[src/rtl/garage_input_conditioner_if.sv]
// garage_input_conditioner_if
//   Bundles the raw switch inputs and the conditioned outputs of the garage
//   door input conditioner.
//   master : drives the raw inputs, observes the conditioned outputs
//   slave  : the conditioner itself
// Signals:
//   Btn_Raw, UP_Lim_Raw, DN_Lim_Raw : raw active-high inputs (asynchronous)
//   Activate                        : one-cycle pulse per accepted press
//   UP_Max, DN_Max                  : debounced limit levels
//   Fault                           : both debounced limits active
interface garage_input_conditioner_if;
  logic Btn_Raw;
  logic UP_Lim_Raw;
  logic DN_Lim_Raw;
  logic Activate;
  logic UP_Max;
  logic DN_Max;
  logic Fault;

  modport master (
    output Btn_Raw, UP_Lim_Raw, DN_Lim_Raw,
    input  Activate, UP_Max, DN_Max, Fault
  );

  modport slave (
    input  Btn_Raw, UP_Lim_Raw, DN_Lim_Raw,
    output Activate, UP_Max, DN_Max, Fault
  );
endinterface

[src/rtl/garage_input_conditioner.sv]
// garage_input_conditioner
//   Synchronises and debounces the wall push-button and both limit switches
//   for the garage door controller. Produces one Activate pulse per debounced
//   press, clean UP_Max / DN_Max levels and a Fault flag when both limits are
//   active at once (Activate is suppressed while Fault is set).
// Ports:
//   CLK  : system clock, rising edge
//   RST  : asynchronous active-high reset
//   io   : garage_input_conditioner_if.slave (raw inputs in, conditioned out)
// Parameters:
//   DEBOUNCE_CYCLES : consecutive disagreeing cycles needed to flip (>= 2)
//   CNT_W           : debounce counter width, 2**CNT_W > DEBOUNCE_CYCLES
//   LOCKOUT_CYCLES  : post-press lockout length (LOCKOUT_EN builds only)
// Build option:
//   LOCKOUT_EN : when defined, every Activate pulse starts a lockout during
//                which new presses are dropped. Undefined: no lockout logic.
module garage_input_conditioner #(
  parameter int DEBOUNCE_CYCLES = 16,
  parameter int CNT_W           = 5,
  parameter int LOCKOUT_CYCLES  = 50
) (
  input  logic                         CLK,
  input  logic                         RST,
  garage_input_conditioner_if.slave    io
);

  localparam int CH_BTN = 0;
  localparam int CH_UP  = 1;
  localparam int CH_DN  = 2;
  localparam logic [CNT_W-1:0] CNT_LAST = CNT_W'(DEBOUNCE_CYCLES - 1);

  logic [2:0]       raw;
  logic [2:0]       sync_a;
  logic [2:0]       sync_b;
  logic [2:0]       stb;
  logic [CNT_W-1:0] cnt [3];
  logic             btn_d;
  logic             fault;
  logic             activate;
  logic             rise;
  logic             lock_ok;
  logic             act_next;

  assign raw = {io.DN_Lim_Raw, io.UP_Lim_Raw, io.Btn_Raw};

  // Two-flop synchroniser, one per raw input.
  always_ff @(posedge CLK or posedge RST) begin
    if (RST) begin
      sync_a <= '0;
      sync_b <= '0;
    end else begin
      sync_a <= raw;
      sync_b <= sync_a;
    end
  end

  // Per-channel debounce: the count only advances while the synchronised
  // input disagrees with the debounced value; any agreeing cycle restarts it.
  always_ff @(posedge CLK or posedge RST) begin
    if (RST) begin
      stb <= '0;
      for (int i = 0; i < 3; i++) cnt[i] <= '0;
    end else begin
      for (int i = 0; i < 3; i++) begin
        if (sync_b[i] == stb[i]) begin
          cnt[i] <= '0;
        end else if (cnt[i] == CNT_LAST) begin
          stb[i] <= sync_b[i];
          cnt[i] <= '0;
        end else begin
          cnt[i] <= cnt[i] + 1'b1;
        end
      end
    end
  end

  assign rise = stb[CH_BTN] & ~btn_d;

`ifdef LOCKOUT_EN
  localparam int LK_W = (LOCKOUT_CYCLES < 1) ? 1 : $clog2(LOCKOUT_CYCLES + 1);
  logic [LK_W-1:0] lock_cnt;

  // Loaded on the same edge that raises Activate, then counts down to zero.
  always_ff @(posedge CLK or posedge RST) begin
    if (RST) begin
      lock_cnt <= '0;
    end else if (act_next) begin
      lock_cnt <= LK_W'(LOCKOUT_CYCLES);
    end else if (lock_cnt != '0) begin
      lock_cnt <= lock_cnt - 1'b1;
    end
  end

  assign lock_ok = (lock_cnt == '0);
`else
  assign lock_ok = 1'b1;
`endif

  // A rise seen while Fault (or lockout) is active is dropped, not held over.
  assign act_next = rise & ~fault & lock_ok;

  always_ff @(posedge CLK or posedge RST) begin
    if (RST) begin
      btn_d    <= 1'b0;
      fault    <= 1'b0;
      activate <= 1'b0;
    end else begin
      btn_d    <= stb[CH_BTN];
      fault    <= stb[CH_UP] & stb[CH_DN];
      activate <= act_next;
    end
  end

  assign io.Activate = activate;
  assign io.UP_Max   = stb[CH_UP];
  assign io.DN_Max   = stb[CH_DN];
  assign io.Fault    = fault;

endmodule

[src/flat_wrapper.sv]
// flat-port wrapper written by rule: the top's interface ports become plain ports
module garage_input_conditioner_flat 
#(
  parameter int DEBOUNCE_CYCLES = 16,
  parameter int CNT_W           = 5,
  parameter int LOCKOUT_CYCLES  = 50
)
  (CLK, RST, io_Btn_Raw, io_UP_Lim_Raw, io_DN_Lim_Raw, io_Activate, io_UP_Max, io_DN_Max, io_Fault);
  garage_input_conditioner_if io_i ();
  input  logic CLK;
  input  logic RST;
  input wire logic [$bits(io_i.Btn_Raw)-1:0] io_Btn_Raw;
  input wire logic [$bits(io_i.UP_Lim_Raw)-1:0] io_UP_Lim_Raw;
  input wire logic [$bits(io_i.DN_Lim_Raw)-1:0] io_DN_Lim_Raw;
  output wire logic [$bits(io_i.Activate)-1:0] io_Activate;
  output wire logic [$bits(io_i.UP_Max)-1:0] io_UP_Max;
  output wire logic [$bits(io_i.DN_Max)-1:0] io_DN_Max;
  output wire logic [$bits(io_i.Fault)-1:0] io_Fault;
  assign io_i.Btn_Raw = io_Btn_Raw;
  assign io_i.UP_Lim_Raw = io_UP_Lim_Raw;
  assign io_i.DN_Lim_Raw = io_DN_Lim_Raw;
  assign io_Activate = io_i.Activate;
  assign io_UP_Max = io_i.UP_Max;
  assign io_DN_Max = io_i.DN_Max;
  assign io_Fault = io_i.Fault;
  garage_input_conditioner #(.DEBOUNCE_CYCLES(DEBOUNCE_CYCLES), .CNT_W(CNT_W), .LOCKOUT_CYCLES(LOCKOUT_CYCLES)) u_core (.CLK(CLK), .RST(RST), .io(io_i));
endmodule
[config.mk]
export PLATFORM = asap7
export DESIGN_NAME = garage_input_conditioner_flat
export DESIGN_NICKNAME = d
export VERILOG_FILES = /design/src/rtl/garage_input_conditioner_if.sv /design/src/rtl/garage_input_conditioner.sv /design/src/flat_wrapper.sv
export SDC_FILE = /design/constraint.sdc
export NUM_CORES = 1
export LEC_CHECK = 0
export BUFFER_PORTS_ARGS = -buffer_cell BUFx4_ASAP7_75t_R
export CORE_UTILIZATION = 60
export CORNER = BC
export CTS_CLUSTER_SIZE = 30
export DETAILED_ROUTE_END_ITERATION = 8
export HOLD_SLACK_MARGIN = 3.0
export PLACE_DENSITY = 0.8
export RECOVER_POWER = 100
export REMOVE_ABC_BUFFERS = 1
export SLEW_MARGIN = 20
export SYNTH_ARGS = -nofsm -noshare
export SYNTH_HDL_FRONTEND = slang
export SYNTH_SLANG_ARGS = --single-unit
[constraint.sdc]
# times in ps, capacitances in fF
create_clock -name CLK -period 190 [get_ports CLK]
set_input_delay 38 -clock CLK [delete_from_list [all_inputs] [get_ports CLK]]
set_output_delay 38 -clock CLK [all_outputs]
set_load 2 [all_outputs]
Yosys cells after proc, flatten, opt, wreduce, memory -nomap -nowiden
Index checks and enable logic that the tools add are counted.

Flip-flop bits (word level): 27. Bits in latches: 0. Bits in writable memories: 0. ROM bits: 0. Input port bits: 5. Word-level logic and storage cells: 37. Memories kept: 0.

Add/sub/neg operators: 3. Multipliers: 0. Divide/modulo/power cells: 0. $lt $le $gt $ge: 0. Eq/ne operators: 6. Shift operators: 0. Muxes and demuxes: 6. Bitwise logic cells: 8. Reduce and logical (&&, ||, !) cells: 3.

Operators with widths (count): two-way mux 5 bit (6); adder 5 x 1 -> 5 bit, second input constant (3); equality test 5 x 4 -> 1 bit, second input constant (3); AND reduction 2 bit (3); NOT 1 bit (5); bitwise AND 1 bit (3); equality test 1 bit (3).

Logic depth before layout (Yosys ltp)
Gate-level depths: netlist of run 1.

Depth in word-level cells: 3. Depth in mapped cells: 3. Depth with buffers taken out: 3.

Worst setup path before layout of run 1
No wires, ideal clock.

Kind: reg-to-reg. Start point: register u_core.cnt[0] (netlist name). End point: register u_core.stb[2]. Arrival time: 115.8 ps. Slack: 59.1 ps. Stages on the path, launching flop included: 4. Clock period less this slack: 130.9 ps. Path through: DFFASRHQNx1 OR4x1 OA21x2 AOI21x1.

Word-level cells in the longest chain between the ends: 2.

RTL lines: start: declaration (RTL line garage_input_conditioner.sv:36) `logic [CNT_W-1:0] cnt [3];`; start signal: indexed assignment (RTL line garage_input_conditioner.sv:71) `cnt[i] <= cnt[i] + 1'b1;`; equality test 5 x 4 -> 1 bit (RTL line garage_input_conditioner.sv:67) `end else if (cnt[i] == CNT_LAST) begin`; AND reduction 2 bit (no line); end signal: indexed assignment (RTL line garage_input_conditioner.sv:68) `stb[i] <= sync_b[i];`; end: declaration (RTL line garage_input_conditioner.sv:35) `logic [2:0] stb;`.

Every way passes these cells. A chain may end at the register's enable or synchronous reset.

Worst setup path in the final report of run 1
Start point: register u_core.stb[2]. End point: output port io_DN_Max.

RTL lines: end: declaration (RTL line flat_wrapper.sv:17) `output wire logic [$bits(io_i.DN_Max)-1:0] io_DN_Max;`.

No word-level cell between the ends.

==> out/metrics.yaml, run 1 <==
run_status:
  status: "complete, no violations"
clock_tree:
  clockBufferDepth: 2
  cts-root-buf: "BUFx2"
  postCtsSetupBuffers: 0
  htreeDepth: 1
  cts_tree: "done"
  cts_made_buffers: 3
  path_clk_slew_ps: 32
  clk_latency_ps: 37
  cts.sinks: 27
yosys:
  synthDominantCellAreaShare: 0.667
  ys_ff_latch: 27
  yosys-top-cells-area: "DFFASRHQNx1 (67%), XOR2x2 (6.3%), AND3x1 (5.7%)"
  synthesis.area_um2: 15.4
  avgSynthCellArea_um2: 0.183
  synth_largest_area_cell: "DFFASRHQNx1"
  ys_seq_area_frac: 0.667
  yosysWarningCount: 1
  synth_cell_type_count: 13
  syn_inst: 84
sta:
  finalCritPeriodShare: 0.852
  tns_ps: 0
  finalSetupViolCount: 0
  hold_viol_final: 0
  tightest_slew_ps: 81.9
  max_freq_mhz: 6180
  clock_skew_ps: 3.80
  fin_ws_ps: 28.2
  period_minus_slack_ps: 162
  rsz0062_at_grt: "false"
  slew_headroom: 0.744
  final_max_slew_viol_count: 0
critical_path:
  critical_path_class: "reg2out"
  cp_max_fo: 4
  cp-start-kind: "flop"
  arrival_ps: 124
  cp-end-kind: "primary output"
  worst_ep_required_time_ps: 152
route:
  dr.pass1.iters: 2
  ant_nets: 0
  drt-wirelength-per-cell_um: 1.20
  drc: 0
  dr_total_vias: 836
  routed_wl_um: 194
  drt_iter0_drc: 16
  routed_via_density: 5.16
die:
  rows: 18
  die_x_um: 7.06
  io_pins: 9
  die_y_um: 7.06
  die_area_um2: 49.8
  core_um2: 24.4
  start_util: 0.629
cells_and_area:
  seqCellArea_um2: 10.2
  antenna_cells: 0
  multi_input_area_um2: 4.55
  area_delta_synth_final_pct: 24.4
  nFillCells: 109
  utilization: 0.783
  finish.cell_count_without_fillers: 162
  nets: 132
  drive_gt1_frac: 0.246
  fin_area_um2: 19.1
grt:
  grt_pass1_wl_um: 348
  grt_overflow: 0
  grtUsageTotal: 0.0554
  grt_max_degree: 28
  grt_pass1_vias: 822
placement:
  place_area_um2: 18.4
  place_ws_ps: 50.8
  gp_congestion: 0.479
  dp_cells: 155
  dpl.hpwl_um: 151
  io_buffers: 8
flow_run:
  cap_violations: 0
power:
  ir_drop_uv: 7630
  p_per_area_mw_per_mm2: 16200
  leakage_nw: 7.71
worst_hold_path:
  hold_class: "in2reg"
==> worst max-delay path, cell delays in order, from the launching register on <==
cell	delay, ps
DFFASRHQNx1	56
INVx1	10
BUFx4	19
==> final timing paths <==
kind / startpoint / to / slack (ps) / cells after the start
max: u_core.stb[2]$_DFFE_PP0P_ / io_DN_Max / 28 / 2
min: io_UP_Lim_Raw / u_core.sync_a[1]$_DFF_PP0_ / 13 / 2
max reg2reg: u_core.cnt[5]$_DFF_PP0_ / u_core.stb[1]$_DFFE_PP0P_ / 46 / 3
min reg2reg: u_core.sync_a[1]$_DFF_PP0_ / u_core.sync_b[1]$_DFF_PP0_ / 32 / 1
max in group asynchronous: RST / u_core.stb[0]$_DFFE_PP0P_ / 140 / 3
min in group asynchronous: RST / u_core.cnt[14]$_DFF_PP0_ / 31 / 3
==> cells in the final DEF, fill, tap and decap left out <==
master	synthesis	final
OR3x1	3	3
AOI21x1	3	3
OR4x1	3	3
XOR2x2	6	6
DFFASRHQNx1	27	27
INVx1	12	12
AND3x1	10	10
TIEHIx1	1	27
BUFx2	0	7
OAI21x1	3	3
NAND2x1	3	3
BUFx12	0	1
AND2x2	6	6
NOR2x1	4	4
OA21x2	3	3
BUFx4	0	8
==> state kept, by name (all words and copies together), names as in the netlist <==
register / cells
u_core.sync_b: 3
u_core.io.Fault: 1
u_core.cnt: 15
u_core.io.Activate: 1
u_core.sync_a: 3
u_core.stb: 3
u_core.btn_d: 1
==> cell families (layout without fill, tap and decap cells) <==
family / Yosys count / count (layout) / synth area share
xor+xnor: 6 / 6 / 0.0627
buf+inv: 12 / 28 / 0.0342
compound gates: 9 / 9 / 0.0655
flops: 27 / 27 / 0.667
other cells: 1 / 27 / 0.00285
simple gates: 29 / 29 / 0.168
==> area by class of cell <==
class | count | area share
Multi-Input combinational cell | 44 | 0.238
Inverter | 12 | 0.0275
Tap cell | 36 | 0.0550
Timing Repair Buffer | 12 | 0.0580
Sequential cell | 27 | 0.536
Tie cell | 27 | 0.0618
Clock buffer | 4 | 0.0237
==> per-layer routing <==
metal	vias up	track usage	wire length [um]
M1	323	-	-
M2	465	0.110	68
M3	39	0.120	106
M4	9	0.0175	13
M5	0	0.0247	6
M6	0	0	0
M7	-	0	0
==> through the flow <==
stage	hold WS, ps	power (mW)
final	12.7	0.309
after global routing	9.93	0.319
after CTS	12.4	0.310
after detailed placement	31.9	0.193
after global placement	31.0	0.192
after floorplan	28.0	0.186
==> Yosys cell counts <==
cell type,instances
DFFASRHQNx1,27
INVx1,12
AND3x1,10
AND2x2,6
XOR2x2,6
NOR2x1,4
AOI21x1,3
NAND2x1,3
OA21x2,3
OAI21x1,3
OR3x1,3
OR4x1,3
TIEHIx1,1
==> power by group <==
part	internal (mW)	total, mW	switching [mW]
combinational	0.0176	0.0336	0.0160
clock	0.0575	0.119	0.0610
sequential	0.146	0.157	0.0102
==> timing repair <==
item | CTS | global route
endpoints found under the setup margin | 0 | 0
resized for setup | 0 | 0
hold buffers | 3 | 0
endpoints found under the hold margin | 3 | 0
No activity file was read; power rests on OpenSTA's default activity.
==> run 2: changes to the inputs <==
--- a/config.mk
+++ b/config.mk
@@ -6,12 +6,13 @@
 export NUM_CORES = 1
 export LEC_CHECK = 0
 export BUFFER_PORTS_ARGS = -buffer_cell BUFx4_ASAP7_75t_R
+export CORE_MARGIN = 1.2
 export CORE_UTILIZATION = 60
 export CORNER = BC
 export CTS_CLUSTER_SIZE = 30
 export DETAILED_ROUTE_END_ITERATION = 8
 export HOLD_SLACK_MARGIN = 3.0
-export PLACE_DENSITY = 0.8
+export PLACE_DENSITY_LB_ADDON = 0.1
 export RECOVER_POWER = 100
 export REMOVE_ABC_BUFFERS = 1
 export SLEW_MARGIN = 20
==> run 2 against run 1 <==
Effect of this change:
- total power fell by 11%
- combinational power shrank 1%
- fmax is 0.44% lower
- sequential cell count unchanged
- via count is 1.4% lower
- count of clock-buffer cells in the layout unchanged
- largest power group unchanged
- utilization grew 0.19 points
- cell area shrank 0.84%
- die area rose by 12%
- worst setup slack got worse by 0.72 ps
- global-route usage shrank 1.0 points
==> out/metrics.yaml, run 2 (synthesis results as in run 1) <==
sta:
  tns_ps: 0  # unchanged
  final_max_slew_viol_count: 0  # unchanged
  period_minus_slack_ps: 163  # +0.723 ps
  max_freq_mhz: 6150  # -0.44%
  clock_skew_ps: 2.90  # -0.900 ps
  slew_headroom: 0.748  # +0.00414
  rsz0062_at_grt: "false"
  hold_viol_final: 0  # unchanged
  tightest_slew_ps: 80.6  # -1.32 ps
  finalSetupViolCount: 0  # unchanged
  finalCritPeriodShare: 0.855  # +0.00380
critical_path:
  cp_max_fo: 4  # unchanged
  arrival_ps: 125  # about the same
  worst_ep_required_time_ps: 152  # about the same
  cp-start-kind: "flop"
  cp-end-kind: "primary output"
  critical_path_class: "reg2out"
die:
  core_um2: 24.1  # -1.1%
  die_area_um2: 55.6  # +12%
  io_pins: 9  # unchanged
  die_x_um: 7.46  # +5.7%
  rows: 18  # unchanged
  die_y_um: 7.46  # +5.7%
  start_util: 0.636  # +0.00685
route:
  routed_via_density: 5.09  # -1.4%
  routed_wl_um: 177  # -8.8%
  drc: 0  # unchanged
  ant_nets: 0  # unchanged
  dr_total_vias: 824  # -1.4%
  dr.pass1.iters: 4  # +2
  drt_iter0_drc: 10  # -6
  drt-wirelength-per-cell_um: 1.09  # -8.8%
power:
  switching_power_uw: 83.8  # -3.9%
  p_per_area_mw_per_mm2: 14600  # -9.8%
  ir_drop_uv: 9090  # +19%
  clock_power_share: 0.314  # -0.070
  power.internal_uw: 192  # -13%
  leakage_nw: 7.52  # -2.4%
  swShare: 0.304  # +0.0210
  p_seq_frac: 0.566  # +0.059
  power_uw: 276  # -11%
  combPwrFrac: 0.120  # +0.011
grt:
  grt_overflow: 0  # unchanged
  grt_pass1_vias: 852  # +3.6%
  grt_max_degree: 28  # unchanged
  grtUsageTotal: 0.0450  # -0.0104
  grt_pass1_wl_um: 332  # -4.6%
clock_tree:
  cts.sinks: 27  # unchanged
  clockBufferDepth: 2  # unchanged
  cts-resized-gates: 0  # unchanged
  cts_made_buffers: 3  # unchanged
  path_clk_slew_ps: 30  # -2 ps
  cts_tree: "done"
  cts-root-buf: "BUFx2"
  postCtsSetupBuffers: 0  # unchanged
  clk_latency_ps: 36  # about the same
  cts_hold_buf: 3  # unchanged
  htreeDepth: 1  # unchanged
cells_and_area:
  nFillCells: 116  # +6.4%
  drive_gt1_frac: 0.246  # unchanged
  multi_input_area_um2: 4.55  # unchanged
  largest_register_ffs: 15  # unchanged
  final_cell_mix: "DFFASRHQNx1 (27), TIEHIx1 (27), INVx1 (12), AND3x1 (10)"
  largest_register: "u_core.cnt"
  antenna_cells: 0  # unchanged
  area_delta_synth_final_pct: 23.4
  seqCellArea_um2: 10.2  # unchanged
  nets: 132  # unchanged
flow_run:
  cap_violations: 0  # unchanged
placement:
  dpl.hpwl_um: 137  # -9.4%
  io_buffers: 8  # unchanged
  gp_congestion: 0.502  # +4.9%
run_status:
  status: "complete, no violations"
worst_hold_path:
  hold_class: "in2reg"
run 2: changes by cell type in the layout (fill, tap and decap cells not counted):
cell / change
BUFx12: -1
BUFx2: +1
run 2: layer usage:
layer,vias up,routed length (um),GRT usage
M7,-,0,0
M6,0,0,0
M5,0,6,0.0215
M4,7,14,0.0145
M3,48,93,0.0965
M2,446,63,0.0874
M1,323,-,-
run 2: area by class of cell:
cell class | count | share of cell area
Multi-Input combinational cell | 44 | 0.240
Clock buffer | 4 | 0.0154
Tie cell | 27 | 0.0624
Timing Repair Buffer | 12 | 0.0585
Sequential cell | 27 | 0.540
Tap cell | 36 | 0.0554
Inverter | 12 | 0.0277
run 2: per-stage QoR:
stage / area (um2) / cells / hold WS (ps) / utilization / setup slack, ps
final: 18.9 / 162 / 13.7 / 0.784 / 27.5
after global placement: 18.4 / 155 / 31.2 / 0.764 / 55.4
after global routing: 18.9 / 162 / 11.8 / 0.784 / 20.9
after CTS: 19.0 / 162 / 12.8 / 0.785 / 25.7
after floorplan: 16.5 / 110 / 28.0 / - / 59.1
after detailed placement: 18.4 / 155 / 31.2 / 0.764 / 54.4
run 2: power groups by stage:
stage / clock network, mW / logic (mW) / registers, mW
2_1_floorplan: 0 / 0.0268 / 0.160
3_3_place_gp: 0 / 0.0316 / 0.160
3_5_place_dp: 0 / 0.0319 / 0.161
4_1_cts: 0.0892 / 0.0333 / 0.156
5_1_grt: 0.0934 / 0.0351 / 0.157
6_report: 0.0866 / 0.0332 / 0.156
run 2: path summary, 6_finish.rpt:
kind	start	end	slack, ps	depth (start not counted)
max in group asynchronous	RST	u_core.cnt[11]$_DFF_PP0_	140	3
worst max-delay path	u_core.stb[2]$_DFFE_PP0P_	io_DN_Max	27	2
min in group asynchronous	RST	u_core.cnt[1]$_DFF_PP0_	31	3
worst min-delay path	io_UP_Lim_Raw	u_core.sync_a[1]$_DFF_PP0_	14	2
worst max register to register	u_core.cnt[0]$_DFF_PP0_	u_core.stb[2]$_DFFE_PP0P_	49	3
worst min register to register	u_core.sync_a[0]$_DFF_PP0_	u_core.sync_b[0]$_DFF_PP0_	30	1
run 2: critical path: stages, from the launching register on:
cell and delay [ps]:
DFFASRHQNx1 57, INVx1 11, BUFx4 20
==> run 3: changes to the inputs <==
--- a/config.mk
+++ b/config.mk
@@ -7,7 +7,7 @@
 export LEC_CHECK = 0
 export BUFFER_PORTS_ARGS = -buffer_cell BUFx4_ASAP7_75t_R
 export CORE_MARGIN = 1.2
-export CORE_UTILIZATION = 60
+export CORE_UTILIZATION = 45
 export CORNER = BC
 export CTS_CLUSTER_SIZE = 30
 export DETAILED_ROUTE_END_ITERATION = 8
==> run 3 against run 2 <==
Effect of this change:
- count of clock-buffer cells in the layout unchanged
- routed wire length is 5.6% higher
- sequential share of layout area fell by 0.94 points
- clock skew increased by 0.64 ps
- fmax increased by 0.27%
- die area up 22%
- first-iteration DRC count grew 30%
- sequential power barely moved
- global-route usage decreased by 0.54 points
- largest power group unchanged
==> out/metrics.yaml, run 3 (synthesis results as in run 1) <==
sta:
  slew_headroom: 0.741  # -0.00755
  max_freq_mhz: 6170  # +0.27%
  period_minus_slack_ps: 162  # -0.431 ps
  final_max_slew_viol_count: 0  # unchanged
  hold_ws_ps: 12.3  # -1.38 ps
  rsz0062_at_grt: "false"
  tns_ps: 0  # unchanged
  clock_skew_ps: 3.54  # +0.645 ps
  finalCritPeriodShare: 0.853  # -0.00227
  tightest_slew_ps: 83.0  # +2.42 ps
  finalSetupViolCount: 0  # unchanged
  hold_viol_final: 0  # unchanged
route:
  ant_nets: 0  # unchanged
  routed_wl_um: 187  # +5.6%
  dr_total_vias: 820  # -0.49%
  dr.pass1.iters: 2  # -2
  drc: 0  # unchanged
  drt_iter0_drc: 13  # +3
  drt-wirelength-per-cell_um: 1.11  # +1.9%
  routed_via_density: 4.88  # -4.0%
die:
  io_pins: 9  # unchanged
  core_um2: 32.8  # +36%
  die_area_um2: 67.9  # +22%
  die_y_um: 8.24  # +10%
  rows: 21  # +3
  start_util: 0.469  # -0.167
  die_x_um: 8.24  # +10%
power:
  p_per_area_mw_per_mm2: 16100  # +10%
  leakage_nw: 7.71  # +2.5%
  power_uw: 310  # +12%
  ir_drop_uv: 7470  # -18%
cells_and_area:
  drive_gt1_frac: 0.246  # unchanged
  final_cell_mix: "DFFASRHQNx1 (27), TIEHIx1 (27), INVx1 (12), AND3x1 (10), BUFx4 (8)"
  nets: 132  # unchanged
  antenna_cells: 0  # unchanged
  largest_register: "u_core.cnt"
  area_delta_synth_final_pct: 25.5
  finish.cell_count_without_fillers: 168  # +3.7%
  largest_register_ffs: 15  # unchanged
critical_path:
  critical_path_class: "reg2out"
  arrival_ps: 124  # about the same
  cp-start-kind: "flop"
  worst_ep_required_time_ps: 152  # about the same
  cp_max_fo: 4  # unchanged
  cp-end-kind: "primary output"
clock_tree:
  htreeDepth: 1  # unchanged
  cts.sinks: 27  # unchanged
  postCtsSetupBuffers: 0  # unchanged
  clockBufferDepth: 2  # unchanged
  clk_latency_ps: 37  # about the same
  cts_made_buffers: 3  # unchanged
  cts_tree: "done"
  cts-root-buf: "BUFx2"
  path_clk_slew_ps: 32  # +3 ps
grt:
  grt_pass1_vias: 802  # -5.9%
  grt_overflow: 0  # unchanged
  grt_pass1_wl_um: 338  # +1.8%
  grt_max_degree: 28  # unchanged
  grtUsageTotal: 0.0396  # -0.00541
placement:
  gp_congestion: 0.451  # -10%
  io_buffers: 8  # unchanged
  dpl.hpwl_um: 141  # +2.8%
  dp_cells: 161  # +3.9%
worst_hold_path:
  hold_class: "in2reg"
flow_run:
  cap_violations: 0  # unchanged
run_status:
  status: "complete, no violations"
-- run 3: cell types whose count changed in the layout (fill, tap and decap cells not counted) --
cell	change
BUFx2	-1
BUFx12	+1
-- run 3: cell type report --
| type | instances | area (um2) |
|---|---|---|
| fill | 174 | 13.5 |
| sequential | 27 | 10.2 |
| multi-input combinational | 44 | 4.55 |
| clock buffer | 4 | 0.452 |
| inverter | 12 | 0.525 |
| tie | 27 | 1.18 |
| timing repair buffer | 12 | 1.11 |
| tap | 42 | 1.22 |
-- run 3: where the power goes --
part | switching [mW] | internal [mW]
logic | 0.0156 | 0.0175
clock network | 0.0631 | 0.0576
registers | 0.00986 | 0.146
-- run 3: what timing repair did --
action,in CTS,in global routing
gates resized for setup,0,0
hold buffers,3,0
endpoints found under the setup margin,0,0
endpoints found under the hold margin,3,0
-- run 3: worst max-delay path: stages, from the launching register on --
cell and delay (ps):
DFFASRHQNx1 57, INVx1 11, BUFx4 19
-- run 3: routing by layer --
metal	global-route usage	wire, um
M7	0	0
M2	0.0774	66
M5	0.0164	3
M6	0	0
M3	0.0832	98
M4	0.0171	19
-- run 3: stage by stage --
stage | utilization | worst slack, ps | cell area, um2
2_1_floorplan | - | 59.1 | 16.5
3_3_place_gp | 0.568 | 54.5 | 18.6
3_5_place_dp | 0.568 | 54.2 | 18.6
4_1_cts | 0.589 | 25.1 | 19.3
5_1_grt | 0.588 | 20.4 | 19.3
6_report | 0.588 | 27.9 | 19.3
-- run 3: worst paths after layout --
| path | startpoint | end | slack, ps | cells after the start |
|---|---|---|---|---|
| min in group asynchronous | RST | u_core.cnt[14]$_DFF_PP0_ | 31 | 3 |
| min reg2reg | u_core.sync_a[0]$_DFF_PP0_ | u_core.sync_b[0]$_DFF_PP0_ | 32 | 1 |
| max | u_core.stb[1]$_DFFE_PP0P_ | io_UP_Max | 28 | 2 |
| max in group asynchronous | RST | u_core.stb[2]$_DFFE_PP0P_ | 140 | 3 |
| min | io_DN_Lim_Raw | u_core.sync_a[2]$_DFF_PP0_ | 12 | 2 |
| max reg2reg | u_core.cnt[5]$_DFF_PP0_ | u_core.stb[1]$_DFFE_PP0P_ | 50 | 3 |
